**src/rtl/uart_rx.sv**
```systemverilog
// uart_rx -- 8N1 UART receiver, LSB first, with 16x (OVERSAMPLE) mid-bit sampling.
//
// The oversampling tick is derived from clk_i by dividing by
// DIV = FREQ/(BAUD_RATE*OVERSAMPLE). BAUD_RATE and FREQ are the same
// parameters the transmit side uses, so both ends agree on bit timing.
// OVERSAMPLE must be even and >= 4, and DIV must be >= 2.
//
// Ports:
//   clk_i          system clock, rising edge
//   srst_i         asynchronous active-high reset
//   rx_i           asynchronous serial line, idle high
//   rx_data_o      last received byte, held until the next frame completes
//   data_valid_o   one-cycle pulse when a frame ends with a good stop bit
//   framing_err_o  one-cycle pulse when the stop bit is sampled low
//   busy_o         high whenever the receiver is not idle
//
// States:
//   IDLE  | waiting for a falling edge on the synchronised line
//   START | timing to mid start bit to confirm it is still low
//   DATA  | sampling 8 data bits, one every OVERSAMPLE ticks
//   STOP  | sampling the stop bit, then reporting the byte
module uart_rx #(
  parameter int BAUD_RATE  = 2400,
  parameter int FREQ       = 1000000,
  parameter int OVERSAMPLE = 16
) (
  input  logic       clk_i,
  input  logic       srst_i,
  input  logic       rx_i,
  output logic [7:0] rx_data_o,
  output logic       data_valid_o,
  output logic       framing_err_o,
  output logic       busy_o
);

  localparam int DIV    = FREQ / (BAUD_RATE * OVERSAMPLE);
  localparam int DIV_W  = (DIV > 1) ? $clog2(DIV) : 1;
  localparam int TCNT_W = $clog2(OVERSAMPLE);

  localparam logic [DIV_W-1:0]  DIV_LAST = DIV_W'(DIV - 1);
  localparam logic [TCNT_W-1:0] TC_MID   = TCNT_W'(OVERSAMPLE / 2 - 1);
  localparam logic [TCNT_W-1:0] TC_LAST  = TCNT_W'(OVERSAMPLE - 1);

  typedef enum logic [1:0] {
    IDLE  = 2'd0,
    START = 2'd1,
    DATA  = 2'd2,
    STOP  = 2'd3
  } state_t;

  state_t            state_q;
  logic              rx_meta_q;
  logic              rx_s_q;
  logic              rx_prev_q;
  logic [DIV_W-1:0]  div_cnt_q;
  logic [TCNT_W-1:0] tcnt_q;
  logic [2:0]        bcnt_q;
  logic [7:0]        shift_q;
  logic [7:0]        shift_d;
  logic [7:0]        rx_data_q;
  logic              data_valid_q;
  logic              framing_err_q;
  logic              busy_q;
  logic              tick;
  logic              start_edge;

  // Synchroniser plus one history flop; all reset high so that leaving
  // reset can never look like a falling edge.
  always_ff @(posedge clk_i or posedge srst_i) begin
    if (srst_i) begin
      rx_meta_q <= 1'b1;
      rx_s_q    <= 1'b1;
      rx_prev_q <= 1'b1;
    end else begin
      rx_meta_q <= rx_i;
      rx_s_q    <= rx_meta_q;
      rx_prev_q <= rx_s_q;
    end
  end

  // A line held low (break) produces no new edge, so no restart until it
  // has gone high and fallen again.
  assign start_edge = rx_prev_q & ~rx_s_q;
  assign tick       = (div_cnt_q == DIV_LAST);
  assign shift_d    = {rx_s_q, shift_q[7:1]};

  always_ff @(posedge clk_i or posedge srst_i) begin
    if (srst_i) begin
      state_q       <= IDLE;
      div_cnt_q     <= '0;
      tcnt_q        <= '0;
      bcnt_q        <= '0;
      shift_q       <= '0;
      rx_data_q     <= '0;
      data_valid_q  <= 1'b0;
      framing_err_q <= 1'b0;
      busy_q        <= 1'b0;
    end else begin
      data_valid_q  <= 1'b0;
      framing_err_q <= 1'b0;

      if (state_q == IDLE || tick) begin
        div_cnt_q <= '0;
      end else begin
        div_cnt_q <= div_cnt_q + 1'b1;
      end

      if (tick) begin
        tcnt_q <= tcnt_q + 1'b1;
      end

      unique case (state_q)
        IDLE: begin
          if (start_edge) begin
            state_q   <= START;
            busy_q    <= 1'b1;
            tcnt_q    <= '0;
            div_cnt_q <= '0;
          end
        end

        START: begin
          if (tick && tcnt_q == TC_MID) begin
            if (!rx_s_q) begin
              state_q <= DATA;
              tcnt_q  <= '0;
              bcnt_q  <= '0;
            end else begin
              // Glitch shorter than half a bit: drop it silently.
              state_q <= IDLE;
              busy_q  <= 1'b0;
            end
          end
        end

        DATA: begin
          if (tick && tcnt_q == TC_LAST) begin
            shift_q <= shift_d;
            if (bcnt_q == 3'd7) begin
              state_q <= STOP;
              tcnt_q  <= '0;
            end else begin
              bcnt_q <= bcnt_q + 1'b1;
            end
          end
        end

        STOP: begin
          if (tick && tcnt_q == TC_LAST) begin
            rx_data_q     <= shift_q;
            data_valid_q  <= rx_s_q;
            framing_err_q <= ~rx_s_q;
            state_q       <= IDLE;
            busy_q        <= 1'b0;
          end
        end

        default: begin
          state_q <= IDLE;
          busy_q  <= 1'b0;
        end
      endcase
    end
  end

  assign rx_data_o     = rx_data_q;
  assign data_valid_o  = data_valid_q;
  assign framing_err_o = framing_err_q;
  assign busy_o        = busy_q;

endmodule

```
**config.mk**
```make
export PLATFORM = ihp-sg13g2
export DESIGN_NAME = uart_rx
export DESIGN_NICKNAME = d
export VERILOG_FILES = /design/src/rtl/uart_rx.sv
export SDC_FILE = /design/constraint.sdc
export NUM_CORES = 1
export LEC_CHECK = 0
export CORE_UTILIZATION = 41
export DETAILED_ROUTE_END_ITERATION = 7
export DONT_BUFFER_PORTS = 1
export PLACE_DENSITY = 0.68
export SYNTH_ARGS = -nofsm -noshare
export SYNTH_HDL_FRONTEND = slang
export SYNTH_SLANG_ARGS = --single-unit
```
**constraint.sdc**
```tcl
create_clock -name clk_i -period 3.7 [get_ports clk_i]
set_input_delay 0.185 -clock clk_i [delete_from_list [all_inputs] [get_ports clk_i]]
set_output_delay 0.185 -clock clk_i [all_outputs]
set_load 0.05 [all_outputs]
```
---- Word level (Yosys, flattened, before mapping) ----
Index checks and enable logic that the tools add are counted.
storage, ports and cells
  register bits ........................... 36
  latch bits .............................. 0
  bits in writable memories ............... 0
  ROM bits ................................ 0
  input bits .............................. 3
  output and inout port bits .............. 11
  logic and storage cells ................. 74
  memories kept ........................... 0
operators by class
  add/sub/neg operators ................... 3
  multipliers ............................. 0
  div/mod/pow operators ................... 0
  order comparisons ....................... 0
  equal/unequal tests ..................... 15
  shift-type cells ........................ 0
  multiplexer cells ....................... 31
  bitwise gates (word level) .............. 2
  reductions and logical operators ........ 11
operators by type and width
  kind                   number
  $mux W4                6
  $ne A2 B2 Y1 const B   8
  $mux W5                3
  $reduce_and A5 Y1      3
  $mux W2                6
  $mux W3                4
  $pmux W4 S3            1
  $mux W1                8
  $pmux W2 S4            1
  $pmux W3 S2            1
  $add A5 B1 Y5 const B  1
  $eq A5 B5 Y1 const B   1
  $add A4 B1 Y4 const B  1
  $eq A2 B2 Y1 const B   2
  $eq A4 B3 Y1 const B   1
  $eq A4 B4 Y1 const B   1
  $reduce_and A2 Y1      2
  $add A3 B1 Y3 const B  1
  $eq A3 B3 Y1 const B   1
  $pmux W1 S3            1
  $reduce_bool A3 Y1     1
  $eq A2 B1 Y1 const B   1
  $logic_and A1 B1 Y1    2
  $logic_not A2 Y1       1
  other kinds (4)        4

---- Longest topological paths before layout ----
Gate-level depths: netlist (run 1).
  depth after elaboration ................. 5
  mapped depth ............................ 6
  mapped depth without buffers ............ 4

---- Worst setup path before layout (run 1) ----
OpenSTA, ideal clock, no wires.
  kind .................................... flip-flop to flip-flop
  from .................................... register state_q[1]
  to ...................................... register shift_q[0]
  setup time .............................. 122 ps
  data arrival time ....................... 1045 ps
  required time ........................... 3578 ps
  path slack .............................. 2533 ps
  stages on the path, launching flop included .. 5
  path buffers ............................ 0
  period minus slack after synthesis ...... 1167 ps
  cells stage by stage .................... dfrbpq_1 > nor2b_2 > nand4_1 > nor3_2 > mux2_1
on the way
  longest elaborated chain between the ends .. 2
RTL lines
  element                      line  RTL
  from (decl)                  51    state_t state_q;
  from (signal assigned)       89    state_q <= IDLE;
  from (signal assigned)       115   state_q <= START;
  from (signal assigned)       125   state_q <= DATA;
  $eq A2 B2 Y1                 112   unique case (state_q)
  $reduce_and A2 Y1 (no line)  n/a
  to (signal assigned)         138   shift_q <= shift_d;
  to (decl)                    58    logic [7:0] shift_q;
No other way between the ends.
A chain may end at the register's enable or synchronous reset.

---- Worst setup path after layout (run 1) ----
  from .................................... register div_cnt_q[2]
  to ...................................... register rx_data_q[7] (netlist: rx_data_o[7])
on the way
  longest elaborated chain between the ends .. 3
RTL lines
  element                      line  RTL
  from (decl)                  55    logic [DIV_W-1:0] div_cnt_q;
  from (signal assigned)       105   div_cnt_q <= div_cnt_q + 1'b1;
  $eq A5 B5 Y1                 84    assign tick = (div_cnt_q == DIV_LAST);
  $logic_and A1 B1 Y1          149   if (tick && tcnt_q == TC_LAST) begin
  $reduce_and A2 Y1 (no line)  n/a
  to (signal assigned)         150   rx_data_q <= shift_q;
  to (decl)                    60    logic [7:0] rx_data_q;
No other way between the ends.

==> results of run 1 <==
## layout make-up
type / count / area share
Clock buffer: 9 / 0.0432
Inverter: 11 / 0.0198
Timing Repair Buffer: 7 / 0.0168
Sequential cell: 36 / 0.583
Clock inverter: 4 / 0.00720
Multi-Input combinational cell: 84 / 0.330
## worst max-delay path by stage
stage | start | to | slack (ps) | depth (start not counted)
6_report | div_cnt_q[2] | rx_data_o[7] | 2180 | 5
3_3_place_gp | div_cnt_q[2] | rx_data_o[6] | 2280 | 5
2_1_floorplan | state_q[1] | shift_q[0] | 2530 | 4
3_5_place_dp | div_cnt_q[2] | rx_data_o[7] | 2200 | 5
4_1_cts | div_cnt_q[2] | rx_data_o[7] | 2170 | 5
5_1_grt | div_cnt_q[2] | rx_data_o[7] | 2060 | 5
## through the flow
stage | area, um^2 | util
floorplan | 2850 | -
global placement | 2870 | 0.436
detailed placement | 2870 | 0.436
CTS | 3020 | 0.459
global route | 3020 | 0.459
finish | 3020 | 0.459
## logic make-up after synthesis
kind of cell	synth area share
compound gates	0.0458
xor+xnor	0.0255
buf+inv	0.0306
flops	0.619
mux	0.115
simple gates	0.164
## registers in the layout, summed over array words and instances (netlist names), 2 cells and up
name,cells
rx_data_o,8
shift_q,8
div_cnt_q,5
tcnt_q,4
bcnt_q,3
state_q,2
## cell usage after synthesis
master	instances	share of area
nor4_1	1	0.0038
a221oi_1	2	0.010
nand2b_1	5	0.016
dfrbpq_1	36	0.62
inv_1	11	0.021
o21ai_1	4	0.013
nor2_1	10	0.025
a21oi_1	6	0.019
nor3_2	2	0.011
nor3_1	5	0.016
xor2_1	1	0.0051
nand2_1	5	0.013
and2_1	3	0.0096
xnor2_1	4	0.020
and3_1	2	0.0089
nand3b_1	7	0.031
a22oi_1	1	0.0038
nand4_1	3	0.011
nor2b_2	1	0.0045
mux2_2	1	0.0070
buf_2	3	0.0096
nand3_1	4	0.013
mux2_1	17	0.11
## layer usage
| metal | global-route usage | up-vias |
|---|---|---|
| Metal4 | 0.00136 | 0 |
| Metal3 | 0.0638 | 10 |
| Metal1 | - | 521 |
| Metal5 | 0 | - |
| Metal2 | 0.112 | 434 |
## power by group
group	switching, mW	internal, mW
clock	0.0873	0.0923
combinational	0.0466	0.0397
sequential	0.0303	0.579
## critical path, cell delays in order (launching register included)
cell and delay, ps:
dfrbpq_1 240, nand3b_1 330, nor3_2 210, and3_1 200, buf_1 210, mux2_1 210
==> flow_summary.json, run 1 <==
{
  "htreeDepth": 3,
  "wire_per_inst_um": 26.4,
  "finalSetupViolCount": 0,
  "via_per_inst": 6.39,
  "dpl_worst_slack_ps": 2200,
  "gp_congestion": 0.446,
  "gr-usage-all-layers": 0.0427,
  "layout.nets": 152,
  "critPathRequiredTime_ps": 3790,
  "fin_cells": 151,
  "cp.arrival_ps": 1620,
  "antenna_found_initial": 0,
  "cts_setup_buffers": 0,
  "cts_tree": "done",
  "syn_nets": 137,
  "syn-instance-count": 134,
  "slew_headroom": 0.844,
  "min_to": "rx_meta_q",
  "drtIter0Drc": 74,
  "cts-root-buf": "buf_4",
  "route.metal3.wl_um": 1660,
  "max_cap_viol_count": 0,
  "slew_violations": 0,
  "io_buffer_count": 0,
  "grt_pass1_wl_um": 6550,
  "dr_wl_metal4_um": 71,
  "status": "complete, no violations",
  "setup_tns_ps": 0,
  "netlist_area_um2": 2850,
  "yosysSeqAreaShare": 0.619,
  "antenna_cells": 0,
  "clkTransAtPathRegs_ps": 40,
  "worstSetupPathType": "register to register",
  "cts_buffer_depth": 2,
  "drt_pass1_iterations": 4,
  "drc": 0,
  "ir_drop_v": 0.00204,
  "ys_ff_latch": 36,
  "area_growth_pct": 6.18,
  "setup_ws_ps": 2180,
  "ant_nets": 0,
  "io_pins": 14,
  "worstMarginPinSlew_ps": 391,
  "synth_cell_types": 23,
  "placed_cells": 138,
  "first_global_vias": 1042,
  "drt_wl_total_um": 3980,
  "crit_fanout": 8,
  "ctsResizeCount": 0,
  "ys_warn_count": 1,
  "rows": 21,
  "insertion_delay_ps": 210,
  "grt_overflow_total": 0,
  "core_um2": 6590,
  "hpwl_um": 2880,
  "p_total_mw": 0.876,
  "dr.max_layer_used": "Metal4",
  "drv_fanout": 0,
  "taps": 0,
  "crit_path_end_kind": "register",
  "multi_input_area_um2": 998,
  "cts.sinks": 36,
  "p_leak_nw": 236,
  "most-common-layout-cells": "dfrbpq_1 (36), mux2_1 (17), inv_1 (15), nor2_1 (10), buf_4 (9)",
  "die_w_um": 118,
  "reg2reg_from": "div_cnt_q[2]",
  "hold_path_depth": 1,
  "hp-class": "input port to register",
  "hold_violations": 0,
  "powerDensity_nw_per_um2": 290,
  "seqCellArea_um2": 1760,
  "hold_ws_ps": 26.1,
  "die_height_um": 118,
  "dieArea_um2": 14000,
  "drive_above_1_share": 0.0861,
  "cts-buffers-inserted": 9,
  "cts_hold_buffers": 0,
  "rsz0062_at_grt": "false",
  "finalCritPeriodShare": 0.411,
  "start_kind": "register",
  "start_util": 0.432,
  "reg2reg_slack_ps": 2180,
  "final_common_cell": "dfrbpq_1",
  "r2r_cells": 5,
  "metal2_length_um": 2250,
  "worstReg2RegEnd": "rx_data_o[7]",
  "avgSynthCellArea_um2": 21.3,
  "nFillCells": 383,
  "clock-skew-final_ps": 7.15,
  "grt_max_degree": 9,
  "finalCriticalPeriod_ps": 1520,
  "hold_path.startpoint": "rx_i",
  "fmax_mhz": 657,
  "vias": 965
}
(Power assumes the default switching activity.)
==> inputs of run 2 (changes only) <==
ABC_AREA = 1   (was not set)
clock period = 1.6 ns   (was 3.7 ns; I/O delays follow)
==> run 2 against run 1 <==
Power increased by 130%. Sequential share of layout area down 0.28 points. Final area rose by 0.48%. Via count up 14%. Critical endpoint unchanged. Largest power group unchanged.
==> flow_summary.json, run 2 <==
{
  "status": "complete, no violations",
  "first_global_vias": 1114,
  "cts-buffers-inserted": 9,
  "syn_nets": 170,
  "p_int_mw": 1.64,
  "yosysTopAreaCellShare": 0.622,
  "most-common-layout-cells": "dfrbpq_1 (36), inv_1 (30), nand2_1 (30), o21ai_1 (21), nor2_1 (16)",
  "ctsResizeCount": 0,
  "grt_pass1_wl_um": 6530,
  "dieArea_um2": 14000,
  "cp.arrival_ps": 1530,
  "max_cap_viol_count": 0,
  "ys_warn_count": 1,
  "hp-class": "input port to async pin",
  "core_um2": 6550,
  "via_per_inst": 5.84,
  "area_growth_pct": 7.17,
  "ir_drop_v": 0.00568,
  "ant_nets": 0,
  "drc": 0,
  "slew_headroom": 0.886,
  "worstSetupPathType": "register to register",
  "insertion_delay_ps": 220,
  "die_height_um": 118,
  "rows": 21,
  "avgSynthCellArea_um2": 17.0,
  "p_switching_mw": 0.408,
  "synth.most_common_cell": "dfrbpq_1",
  "p_total_mw": 2.05,
  "powerDensity_nw_per_um2": 674,
  "gp_congestion": 0.453,
  "p_comb_frac": 0.116,
  "setup_tns_ps": 0,
  "cts_buffer_depth": 2,
  "p_seq_frac": 0.682,
  "vias": 1104,
  "die_w_um": 118,
  "rsz0062_at_grt": "false",
  "pwr-share-clk": 0.202,
  "worstMarginPinSlew_ps": 286,
  "drt_wl_total_um": 3860,
  "p_leak_nw": 232,
  "io_buffer_count": 0,
  "gr-usage-all-layers": 0.0425,
  "synth_common_cells": "dfrbpq_1 (36), nand2_1 (30), inv_1 (26)",
  "start_kind": "register",
  "crit_path_end_kind": "register",
  "slew_violations": 0,
  "start_util": 0.433,
  "crit_fanout": 7,
  "cts_tree": "done",
  "clock-skew-final_ps": 5.32,
  "post-route-util": 0.464,
  "syn-instance-count": 167,
  "netlist_area_um2": 2840,
  "power.switching_fraction": 0.199,
  "cts.sinks": 36,
  "hpwl_um": 2940,
  "cts_setup_buffers": 0,
  "grt_overflow_total": 0,
  "ys_ff_latch": 36,
  "synth_cell_types": 22,
  "finalSetupViolCount": 0,
  "final_common_cell": "dfrbpq_1",
  "taps": 0,
  "hold_violations": 0,
  "drv_fanout": 0,
  "drive_above_1_share": 0.0847,
  "yosysSeqAreaShare": 0.622,
  "cts-root-buf": "buf_4",
  "synth_top_area_cell": "dfrbpq_1",
  "grt_max_degree": 9,
  "fmax_mhz": 694,
  "critPathRequiredTime_ps": 1690,
  "antenna_cells": 0,
  "wire_per_inst_um": 20.4,
  "drtIter0Drc": 88,
  "antenna_found_initial": 0,
  "clkTransAtPathRegs_ps": 40,
  "synthTopCellsByArea": "dfrbpq_1 (62%), nand2_1 (7.7%), o21ai_1 (6.7%)",
  "htreeDepth": 3,
  "synth_flop_cell": "dfrbpq_1",
  "finalCritPeriodShare": 0.900,
  "io_pins": 14,
  "layout.nets": 190,
  "drt_pass1_iterations": 4,
  "finalCriticalPeriod_ps": 1440
}
==> run 2: cell types whose count changed in the layout (fill, tap and decap cells not counted), moves of 2 or more <==
cell      delta
a221oi_1     -2
buf_1        +3
inv_1       +15
mux2_1      -17
nand2_1     +25
nand2_2      +2
nand2b_1     -4
nand3b_1     -7
nor2_1       +6
nor2b_1      +4
nor3_1       +3
o21ai_1     +17
xnor2_1      -3
==> run 2: metrics by stage <==
| stage | area (um^2) | setup WS [ps] | hold WS, ps | instances |
|---|---|---|---|---|
| floorplan | 2840 | 422 | 131 | 167 |
| global placement | 2870 | 295 | 136 | 175 |
| detailed placement | 2870 | 214 | 135 | 175 |
| CTS | 3040 | 188 | 121 | 189 |
| global route | 3040 | 35.6 | 129 | 189 |
| finish | 3040 | 159 | 132 | 189 |
==> run 2: layout make-up <==
cell class                 instances  area [um^2]
timing repair buffer              11         88.9
multi-input combinational        102          885
inverter                          27          149
sequential                        36         1760
clock buffer                       9          131
fill                             386         3510
clock inverter                     4         21.8
==> run 2: what timing repair did <==
action / 4_1_cts / 5_1_grt
endpoints found under the setup margin: 0 / 0
hold buffers: 1 / 0
endpoints found under the hold margin: 1 / 0
==> run 2: path summary, 6_finish.rpt <==
check | start | slack (ps) | endpoint | depth (start not counted)
min reg2reg | rx_meta_q | 200 | rx_s_q | 0
max reg2reg | div_cnt_q[0] | 160 | rx_data_o[7] | 7
max | div_cnt_q[0] | 160 | rx_data_o[7] | 7
min | srst_i | 130 | bcnt_q[0] | 1
max in group asynchronous | srst_i | 1000 | shift_q[2] | 3
min in group clk_i | rx_meta_q | 200 | rx_s_q | 0
==> run 2: critical path, cell delays in order (launching register included) <==
cell	delay (ps)
dfrbpq_1	220
nand3_1	180
nor3_2	170
nand4_1	300
inv_2	90
nand2_2	110
buf_1	150
o21ai_1	100
==> run 2: cells by family (layout without fill, tap and decap cells) <==
kind of cell | Yosys count | in the layout | share of synthesized area
compound gates | 26 | 26 | 0.0832
xor+xnor | 1 | 1 | 0.00512
buf+inv | 29 | 51 | 0.0659
flops | 36 | 36 | 0.622
mux | 1 | 1 | 0.00704
simple gates | 74 | 74 | 0.217
==> run 2: power groups by stage <==
stage / Combinational, mW / Sequential, mW / Clock (mW)
detailed placement: 0.233 / 1.41 / 0
finish: 0.237 / 1.40 / 0.414
CTS: 0.237 / 1.40 / 0.431
floorplan: 0.187 / 1.40 / 0
global route: 0.266 / 1.41 / 0.467
global placement: 0.223 / 1.41 / 0
==> run 2: layer usage <==
| layer | track usage | wire [um] |
|---|---|---|
| Metal5 | 0 | 0 |
| Metal4 | 0 | 81 |
| Metal3 | 0.0679 | 1760 |
| Metal2 | 0.107 | 2030 |
